==> config.mk <==
export PLATFORM = ihp-sg13g2
export DESIGN_NAME = bus_arbiter
export DESIGN_NICKNAME = d
export VERILOG_FILES = /design/src/rtl/bus_arbiter.sv
export SDC_FILE = /design/constraint.sdc
export NUM_CORES = 1
export LEC_CHECK = 0
export BUFFER_PORTS_ARGS = -buffer_cell sg13g2_buf_2
export CORE_MARGIN = 25
export CORE_UTILIZATION = 40
export CTS_CLUSTER_SIZE = 4
export DETAILED_ROUTE_END_ITERATION = 16
export GPL_ROUTABILITY_DRIVEN = 0
export GPL_TIMING_DRIVEN = 0
export PLACE_DENSITY = 0.75
export SETUP_SLACK_MARGIN = 0.5
export SLEW_MARGIN = 25
export SYNTH_ARGS = -nofsm -noshare
export SYNTH_HDL_FRONTEND = slang
export SYNTH_SLANG_ARGS = --single-unit
==> constraint.sdc <==
create_clock -name clk -period 2.7 [get_ports clk]
set_input_delay 0.27 -clock clk [delete_from_list [all_inputs] [get_ports clk]]
set_output_delay 0.27 -clock clk [all_outputs]
set_load 0.01 [all_outputs]
==> src/rtl/bus_arbiter.sv <==
// Two-master (IFU/LSU) round-robin arbiter onto a single valid/ready memory slave.
// One outstanding transaction at a time; a per-transaction watchdog aborts a stalled slave with an error.
module bus_arbiter #(
  parameter int unsigned TIMEOUT = 256
) (
  input  logic        clk,
  input  logic        reset,
  input  logic        ifu_req_valid,
  output logic        ifu_req_ready,
  input  logic [31:0] ifu_addr,
  output logic        ifu_resp_valid,
  input  logic        ifu_resp_ready,
  output logic [31:0] ifu_rdata,
  output logic        ifu_err,
  input  logic        lsu_req_valid,
  output logic        lsu_req_ready,
  input  logic [31:0] lsu_addr,
  input  logic        lsu_wen,
  input  logic [31:0] lsu_wdata,
  input  logic [3:0]  lsu_wstrb,
  output logic        lsu_resp_valid,
  input  logic        lsu_resp_ready,
  output logic [31:0] lsu_rdata,
  output logic        lsu_err,
  output logic        s_req_valid,
  input  logic        s_req_ready,
  output logic [31:0] s_addr,
  output logic [31:0] s_wdata,
  output logic        s_wen,
  output logic [3:0]  s_wstrb,
  input  logic        s_resp_valid,
  output logic        s_resp_ready,
  input  logic [31:0] s_rdata,
  input  logic        s_err,
  output logic [1:0]  grant,
  output logic        busy
);

  localparam int unsigned CNT_W = ($clog2(TIMEOUT + 1) > 8) ? $clog2(TIMEOUT + 1) : 8;
  localparam logic [CNT_W-1:0] CNT_LAST = CNT_W'(TIMEOUT - 1);

  typedef enum logic [1:0] {ST_IDLE, ST_REQ, ST_RESP, ST_ERR} state_t;

  state_t           r_state;
  state_t           w_nxt_state;
  logic             r_gnt_lsu;
  logic             r_last_lsu;
  logic [31:0]      r_addr;
  logic [31:0]      r_wdata;
  logic             r_wen;
  logic [3:0]       r_wstrb;
  logic [CNT_W-1:0] r_cnt;

  logic w_pick_lsu;
  logic w_accept;
  logic w_done;
  logic w_m_resp_ready;
  logic w_timeout;

  // LSU wins when alone, or on a tie when IFU was served last.
  assign w_pick_lsu     = lsu_req_valid && (!ifu_req_valid || r_last_lsu == 1'b0);
  assign w_m_resp_ready = r_gnt_lsu ? lsu_resp_ready : ifu_resp_ready;
  assign w_timeout      = (r_cnt == CNT_LAST);

  // State register plus the request latch, watchdog and round-robin history.
  always_ff @(posedge clk or posedge reset) begin
    if (reset) begin
      r_state    <= ST_IDLE;
      r_gnt_lsu  <= 1'b0;
      r_last_lsu <= 1'b0;
      r_addr     <= 32'd0;
      r_wdata    <= 32'd0;
      r_wen      <= 1'b0;
      r_wstrb    <= 4'd0;
      r_cnt      <= '0;
    end else begin
      r_state <= w_nxt_state;
      if (w_accept) begin
        r_gnt_lsu <= w_pick_lsu;
        r_cnt     <= '0;
        if (w_pick_lsu) begin
          r_addr  <= lsu_addr;
          r_wdata <= lsu_wdata;
          r_wen   <= lsu_wen;
          r_wstrb <= lsu_wstrb;
        end else begin
          r_addr  <= ifu_addr;
          r_wdata <= 32'd0;
          r_wen   <= 1'b0;
          r_wstrb <= 4'd0;
        end
      end else if (r_state == ST_REQ || r_state == ST_RESP) begin
        r_cnt <= r_cnt + CNT_W'(1);
      end
      if (w_done) begin
        r_last_lsu <= r_gnt_lsu;
      end
    end
  end

  // Next-state and all handshake/data outputs.
  always_comb begin
    w_nxt_state    = r_state;
    w_accept       = 1'b0;
    w_done         = 1'b0;
    ifu_req_ready  = 1'b0;
    lsu_req_ready  = 1'b0;
    ifu_resp_valid = 1'b0;
    ifu_rdata      = 32'd0;
    ifu_err        = 1'b0;
    lsu_resp_valid = 1'b0;
    lsu_rdata      = 32'd0;
    lsu_err        = 1'b0;
    s_req_valid    = 1'b0;
    s_addr         = 32'd0;
    s_wdata        = 32'd0;
    s_wen          = 1'b0;
    s_wstrb        = 4'd0;
    s_resp_ready   = 1'b0;
    grant          = 2'b00;
    busy           = 1'b0;

    if (r_state != ST_IDLE) begin
      grant = r_gnt_lsu ? 2'b10 : 2'b01;
      busy  = 1'b1;
    end

    case (r_state)
      ST_IDLE: begin
        // Reset gating keeps req_ready low while reset is held.
        if (!reset && (ifu_req_valid || lsu_req_valid)) begin
          w_accept    = 1'b1;
          w_nxt_state = ST_REQ;
          if (w_pick_lsu) lsu_req_ready = 1'b1;
          else            ifu_req_ready = 1'b1;
        end
      end
      ST_REQ: begin
        s_req_valid = 1'b1;
        s_addr      = r_addr;
        s_wdata     = r_wdata;
        s_wen       = r_wen;
        s_wstrb     = r_wstrb;
        if (s_req_ready)    w_nxt_state = ST_RESP;
        else if (w_timeout) w_nxt_state = ST_ERR;
      end
      ST_RESP: begin
        s_resp_ready = w_m_resp_ready;
        if (r_gnt_lsu) begin
          lsu_resp_valid = s_resp_valid;
          lsu_rdata      = s_rdata;
          lsu_err        = s_err;
        end else begin
          ifu_resp_valid = s_resp_valid;
          ifu_rdata      = s_rdata;
          ifu_err        = s_err;
        end
        if (s_resp_valid && w_m_resp_ready) begin
          w_done      = 1'b1;
          w_nxt_state = ST_IDLE;
        end else if (w_timeout) begin
          w_nxt_state = ST_ERR;
        end
      end
      ST_ERR: begin
        if (r_gnt_lsu) begin
          lsu_resp_valid = 1'b1;
          lsu_err        = 1'b1;
        end else begin
          ifu_resp_valid = 1'b1;
          ifu_err        = 1'b1;
        end
        if (w_m_resp_ready) begin
          w_done      = 1'b1;
          w_nxt_state = ST_IDLE;
        end
      end
      default: w_nxt_state = ST_IDLE;
    endcase
  end

endmodule

==> results by group, run 1 <==
Run status
  – Outcome: finished, violations left
  – Violated checks: max-fanout violations

Pwr
  – Pleak: roughly 640 nW
  – Cell Pwr Density: between 400 and 500 mW/mm^2
  – Final Power: between 5 and 6 mW
  – Worst VDD drop: between 8 and 9 mV

Synthesis
  – Avg Inst Size Synth: 16.71 um^2
  – Most frequent cells after synthesis: 135 x and2_1, 84 x nand2_1, 82 x dfrbpq_1
  – Cell variety after synth: 29
  – Synth top area share: between 40 and 50%
  – Simple-Gate Fraction of Synth Area: approximately a quarter
  – Multiplexer share of the synthesized area: around 14%
  – Mapped Cells: between 500 and 600
  – Top-count cell post-synth: and2_1
  – Top cells by area, synth: dfrbpq_1 46%, and2_1 14%, mux2_1 14%
  – Synth area leader: dfrbpq_1
  – Syn_nets: around 660
  – Ys Warns: 1
  – Prevailing post-synth register cell: dfrbpq_1
  – Main combinational cell family by area after synthesis: simple AND/OR/NAND/NOR gates
  – Mapped Area: roughly 0.0087 mm^2
  – Xor-xnor portion of the synthesized cell area: less than 1%
  – Sequential-to-total area share from yosys stat: ~46%
  – Compound-Gate Fraction of Synth Area: ~6.5%
  – #FFs+latches synth: 82

Routing
  – WL per Instance: between 30 and 40 um
  – Via count: around 4,800
  – DRC viols: 0
  – DR pass1 iterations: 4
  – Final wirelength: about 27 mm
  – DR vias/cell: between 5 and 6
  – Antenna Nets Post-Route: 0
  – Initial DRC count: between 200 and 300

Cells and area
  – Layout cell share with drive strength beyond 1: 38.76%
  – Synth-to-Final Area Change: 43.42%
  – Final #Nets: 1,015
  – N_diodes: 0
  – Post-route insts no fill: 885

Min path
  – Hold Path End: r_wdata[7]
  – Worst hold path class: primary input to flop
  – Hold depth: 3
  – Hold Startpoint: lsu_wdata[7]

Floorplan
  – Initial Util: 41.18%
  – # rows: 38
  – Die area: around 0.04 mm^2
  – I/O pin total: approximately 290
  – Height of the die: slightly below 200 um
  – Die X-Extent: roughly 200 um
  – Core footprint: between 0.02 and 0.025 mm^2
  – N_taps: 0

Global routing
  – Initial antenna violation count: 0
  – Largest net degree at the start of global routing: 17
  – Overflow after GRT: 0
  – First-pass GRT wire length: 38.89 mm
  – Via count of the first global-routing pass: roughly 5,000
  – Tot GR Track Use: 9.105%

Setup path
  – Setup CP Type: primary input to primary output
  – Reg2reg path depth: 8
  – Capturing point of the worst reg2reg path: r_wdata[13]
  – Endpoint class of the critical path: primary output
  – Worst setup SP type: primary input
  – Reg2reg setup slack: 1.27 ns
  – Worst endpoint required time: 2.43 ns
  – Reg2reg start: r_last_lsu
  – CP arrival: ~1.7 ns
  – Worst-path fanout max: 8
  – Crit path from: reset

Timing
  – Final worst path period share: roughly 73%
  – Slew HR: approximately nine tenths
  – Pins over their fanout limit: 1
  – Layout Skew: 0.003518 ns
  – Fin. Hold Viols: 0
  – F_max: between 0.5 and 0.6 GHz
  – Max-slew violation count: 0
  – Slew @ Worst Pin: approximately 0.25 ns
  – Min cycle time layout: about 2.0 ns
  – Final setup fails: 0
  – Total Neg Setup Slack: 0 ns
  – Unrepaired setup endpoints after global routing: false

Clocking
  – Total CTS buffers: 17
  – Clk sinks: just over 80
  – Clock latency on the worst-skew pair: between 0.2 and 0.3 ns
  – CTS H-tree depth: 4
  – Setup Buffers After CTS: 0
  – CTS Root Cell: buf_8
  – CTS tree: built
  – Hold_buf cts: 0
  – Clk buf depth: 2
  – Clock Pin Slew Worst Setup and Hold Paths: approximately 0.030 ns

Run
  – Total of max-cap violations: 0

Placed design
  – DP Cell Count: 854
  – PortBufs: about 290
  – Post-DP HPWL: around 23 mm
## area by class of cell
| class | instances | area, um^2 |
|---|---|---|
| fillers | 1146 | 8638 |
| multi-input cells | 386 | 4033 |
| flip-flops and latches | 82 | 4017 |
| repair buffers | 334 | 2945 |
| clock buffers | 17 | 749.3 |
| plain buffers | 43 | 587.9 |
| clock inverters | 14 | 76.20 |
| inverters | 9 | 50.80 |
## cells in the final DEF (no fill, tap or decap), types with 5 or more instances in the layout
master,Yosys,final
mux2_1,67,67
nand3_1,5,5
buf_8,9,10
buf_4,9,9
buf_2,14,301
nor2_1,15,15
inv_1,9,22
buf_16,1,17
buf_1,10,57
nand2_1,84,84
dfrbpq_1,82,82
o21ai_1,44,44
a221oi_1,8,8
and2_1,135,135
## metrics by stage
stage | util (%) | hold slack (ns) | worst slack (ns) | area, um^2
finish | 59.06 | 0.1462 | 0.7202 | 12460
global route | 59.06 | 0.1256 | 0.5567 | 12460
CTS | 59.04 | 0.1337 | 0.5162 | 12460
detailed placement | 55.13 | 0.2743 | 0.5241 | 11630
global placement | 53.44 | 0.2697 | 0.4618 | 11270
floorplan | - | 0.2610 | 0.9630 | 8689
## flip-flops by register name (all words and copies together), names as in the netlist
register	count
r_last_lsu	1
r_wen	1
r_cnt	9
r_addr	32
r_wstrb	4
r_wdata	32
r_state	2
r_gnt_lsu	1
## worst max-delay path: stages
cell and delay (ns):
buf_2 0.06, inv_2 0.04, buf_1 0.19, buf_2 0.20, nand3_1 0.12, buf_4 0.14
buf_16 0.09, buf_2 0.15, buf_8 0.11, buf_1 0.15, nor2_1 0.08, buf_2 0.09
## logic make-up after synthesis
group                     Yosys count
and+or+nand+nor                   258
DFF                                82
muxes                              67
AOI/OAI and AO/OA                  57
buffers and inverters              52
xor gates and xnor gates            4
## power breakdown
group	internal, mW	switching [mW]	total [mW]
clock	0.901	0.403	1.30
combinational	1.00	1.01	2.02
sequential	2.42	0.157	2.57
## worst max path at each step
| stage | depth (start not counted) | end | slack, ns |
|---|---|---|---|
| finish | 12 | ifu_req_ready | 0.72 |
| global route | 12 | ifu_req_ready | 0.56 |
| CTS | 12 | ifu_req_ready | 0.52 |
| detailed placement | 12 | ifu_req_ready | 0.52 |
| global placement | 8 | ifu_req_ready | 0.46 |
| floorplan | 6 | ifu_req_ready | 0.96 |
## timing repair
action                     4_1_cts  5_1_grt
gates resized for setup          0        2
setup endpoints to repair        0        1
hold endpoints to repair         0        0
## per-layer routing
layer / vias up / share of wire (%) / routed length [um] / GRT usage, %
Metal1: 2485 / - / - / -
Metal2: 2250 / 59 / 16100 / 24.56
Metal3: 50 / 39 / 10750 / 13.14
Metal4: 0 / 1.6 / 438 / 0
Metal5: - / 0 / 0 / 0
Note: power is estimated with default switching activity, not from simulation.
==> inputs of run 2 (changes only) <==
clock period = 2 ns   (was 2.7 ns; I/O delays follow)
==> run 2 against run 1 <==
  * The run still ends with max-fanout violations unresolved
  * Global-route usage fell by 0.070 points
  * Final area rose by 3.1%
  * Flip-flop and latch count did not move
  * Die area did not move
  * Clock skew rose by 0.0046 ns
  * Count of clock-buffer cells in the layout did not move
  * Register-to-register slack got worse by 0.64 ns
  * Sequential power rose by 35%
  * Clock power rose by 35%
  * Utilization rose by 1.8 points
  * Non-clock buffer count rose by 21
==> results by group, run 2 (synthesis gave the netlist of run 1 again) <==
Placed design
  – Post-DP HPWL: 22.84 mm (-1.4%)
  – PortBufs: 285 (unchanged)
  – DP Cell Count: 855 (+0.12%)
  – Cell Area, Placed: 0.01164 mm^2 (about the same)

Floorplan
  – N_taps: 0 (unchanged)
  – Die X-Extent: 197.4 um (unchanged)
  – Die area: 0.03895 mm^2 (unchanged)
  – Initial Util: 41.18% (unchanged)
  – Core footprint: 0.02110 mm^2 (unchanged)
  – I/O pin total: 286 (unchanged)
  – Height of the die: 197.4 um (unchanged)
  – # rows: 38 (unchanged)

Min path
  – Hold depth: 3 (unchanged)
  – Hold Path End: r_wdata[25]
  – Hold Startpoint: lsu_wdata[25]
  – Worst hold path class: primary input to flop

Setup path
  – CP arrival: 1.25 ns (-0.46 ns)
  – Most used cell along the critical path: buf_16
  – Slowest CP cell: dfrbpq_2
  – Largest stage delay on the critical path: 0.18 ns (-0.02 ns)
  – Worst endpoint required time: 1.80 ns (-0.63 ns)
  – CP cell instances: buf_8, nor2_2, nand3_1, buf_8, buf_16, buf_16, buf_16, buf_16, nor2_2, buf_2
  – Capturing point of the worst reg2reg path: r_wdata[4]
  – Reg2reg start: r_state[1]
  – Worst-path fanout max: 7 (-1)
  – Reg2reg setup slack: 0.63 ns (-0.64 ns)
  – Reg2reg path depth: 10 (+2)
  – Worst setup SP type: flop
  – Setup CP Type: flop to primary output
  – Endpoint class of the critical path: primary output

Clocking
  – Clk sinks: 82 (unchanged)
  – Clock latency on the worst-skew pair: 0.29 ns (about the same)
  – CTS Root Cell: buf_8
  – CTS tree: built
  – CTS H-tree depth: 4 (unchanged)
  – Hold_buf cts: 0 (unchanged)
  – Clock Pin Slew Worst Setup and Hold Paths: 0.03 ns (about the same)
  – Total CTS buffers: 17 (unchanged)
  – Clk buf depth: 2 (unchanged)

Routing
  – WL per Instance: 30.10 um (-2.4%)
  – DRC viols: 0 (unchanged)
  – Initial DRC count: 237 (-11%)
  – Antenna Nets Post-Route: 0 (unchanged)
  – Via count: 4,748 (-0.77%)
  – DR vias/cell: 5.241 (-3.1%)
  – Final wirelength: 27.27 mm (about the same)
  – DR pass1 iterations: 4 (unchanged)

Cells and area
  – N_diodes: 0 (unchanged)
  – Final #Nets: 1,036 (+2.1%)
  – Highest-count cells in the layout ignoring fill and taps: 310 x buf_2, 133 x and2_1, 83 x nand2_1
  – Most common cell after layout, fill and taps aside: buf_2
  – Post-route insts no fill: 906 (+2.4%)
  – Synth-to-Final Area Change: 47.91%
  – Post-route cell area: 0.01285 mm^2 (+3.1%)
  – Largest regs: r_addr x32, r_wdata x32, r_cnt x9
  – Layout cell share with drive strength beyond 1: 40.84% (+2.1 points)

Pwr
  – Final Power: 8.194 mW (+39%)
  – Cell Pwr Density: 637.7 mW/mm^2 (+35%)
  – Worst VDD drop: 18.75 mV (+130%)
  – Pleak: 625.8 nW (-2.2%)

Timing
  – Pins over their fanout limit: 1 (unchanged)
  – Min cycle time layout: roughly 1.5 ns
  – Layout Skew: 0.008133 ns (+0.004615 ns)
  – Final setup fails: 0 (unchanged)
  – Final worst path period share: a little over 70%
  – Unrepaired setup endpoints after global routing: true
  – Max-slew violation count: 0 (unchanged)
  – Total Neg Setup Slack: 0 ns (unchanged)
  – Slew @ Worst Pin: 0.2418 ns (-0.01228 ns)
  – Slew HR: 90.36% (+0.49 points)
  – Fin. Hold Viols: 0 (unchanged)
  – F_max: 0.6877 GHz

Global routing
  – Tot GR Track Use: 9.035% (-0.070 points)
  – Overflow after GRT: 0 (unchanged)
  – First-pass GRT wire length: 38.57 mm (-0.82%)
  – Initial antenna violation count: 0 (unchanged)
  – Via count of the first global-routing pass: 4,969 (-1.7%)
  – Largest net degree at the start of global routing: 17 (unchanged)

Run
  – Total of max-cap violations: 0 (unchanged)

Run status
  – Violated checks: max-fanout violations
  – Outcome: finished, violations left
-- run 2: cell types whose count changed in the layout (fill, tap and decap cells not counted), sizes merged --
cell	delta
buf	+21
-- run 2: how the worst max path moves through the flow --
stage / cells after the start / slack, ns / endpoint / startpoint
after global placement: 8 / 0.43 / ifu_req_ready / reset
after global routing: 9 / 0.47 / lsu_req_ready / r_state[1]
after detailed placement: 12 / 0.10 / ifu_req_ready / reset
final: 10 / 0.55 / ifu_req_ready / r_state[1]
after floorplan: 6 / 0.76 / ifu_req_ready / reset
after CTS: 10 / 0.47 / ifu_req_ready / r_state[0]
-- run 2: power breakdown --
part	internal (mW)	switching (mW)	total (mW)
logic	1.55	1.40	2.95
clock network	1.22	0.545	1.76
registers	3.27	0.219	3.48
total	6.03	2.17	8.19
-- run 2: final cells by class --
class                           count  area (um^2)
Buffer                             43        662.3
Clock buffer                       17        749.3
Clock inverter                     14        76.20
Fill cell                        1101         8248
Inverter                            9        54.43
Multi-Input combinational cell    386         4048
Sequential cell                    82         4021
Timing Repair Buffer              355         3239
-- run 2: routing by layer --
metal | GRT usage [%] | vias up | share of wire [%] | routed length [um]
Metal4 | 0.09091 | 0 | 1.5 | 403
Metal1 | - | 2527 | - | -
Metal2 | 23.45 | 2149 | 58 | 15730
Metal5 | 0 | - | 0 | 0
Metal3 | 13.68 | 72 | 41 | 11140
-- run 2: worst max-delay path: cells and delay by family, from the launching register on --
family / cells / cell delay [ns]
DFF: 1 / 0.18
buffers and inverters: 7 / 0.55
and+or+nand+nor: 3 / 0.23
-- run 2: metrics by stage --
stage	hold WS [ns]	setup slack (ns)	util, %
after detailed placement	0.2739	0.1005	55.18
final	0.07477	0.5460	60.90
after global placement	0.2704	0.4253	53.46
after CTS	0.05777	0.4691	60.01
after floorplan	0.2610	0.7573	-
after global routing	0.04471	0.4671	60.90
-- run 2: repair_timing --
action | 4_1_cts | 5_1_grt
cloned | 0 | 0
endpoints found under the setup margin | 134 | 104
setup buffers | 9 | 11
gates resized for setup | 27 | 22
pin swaps | 2 | 5
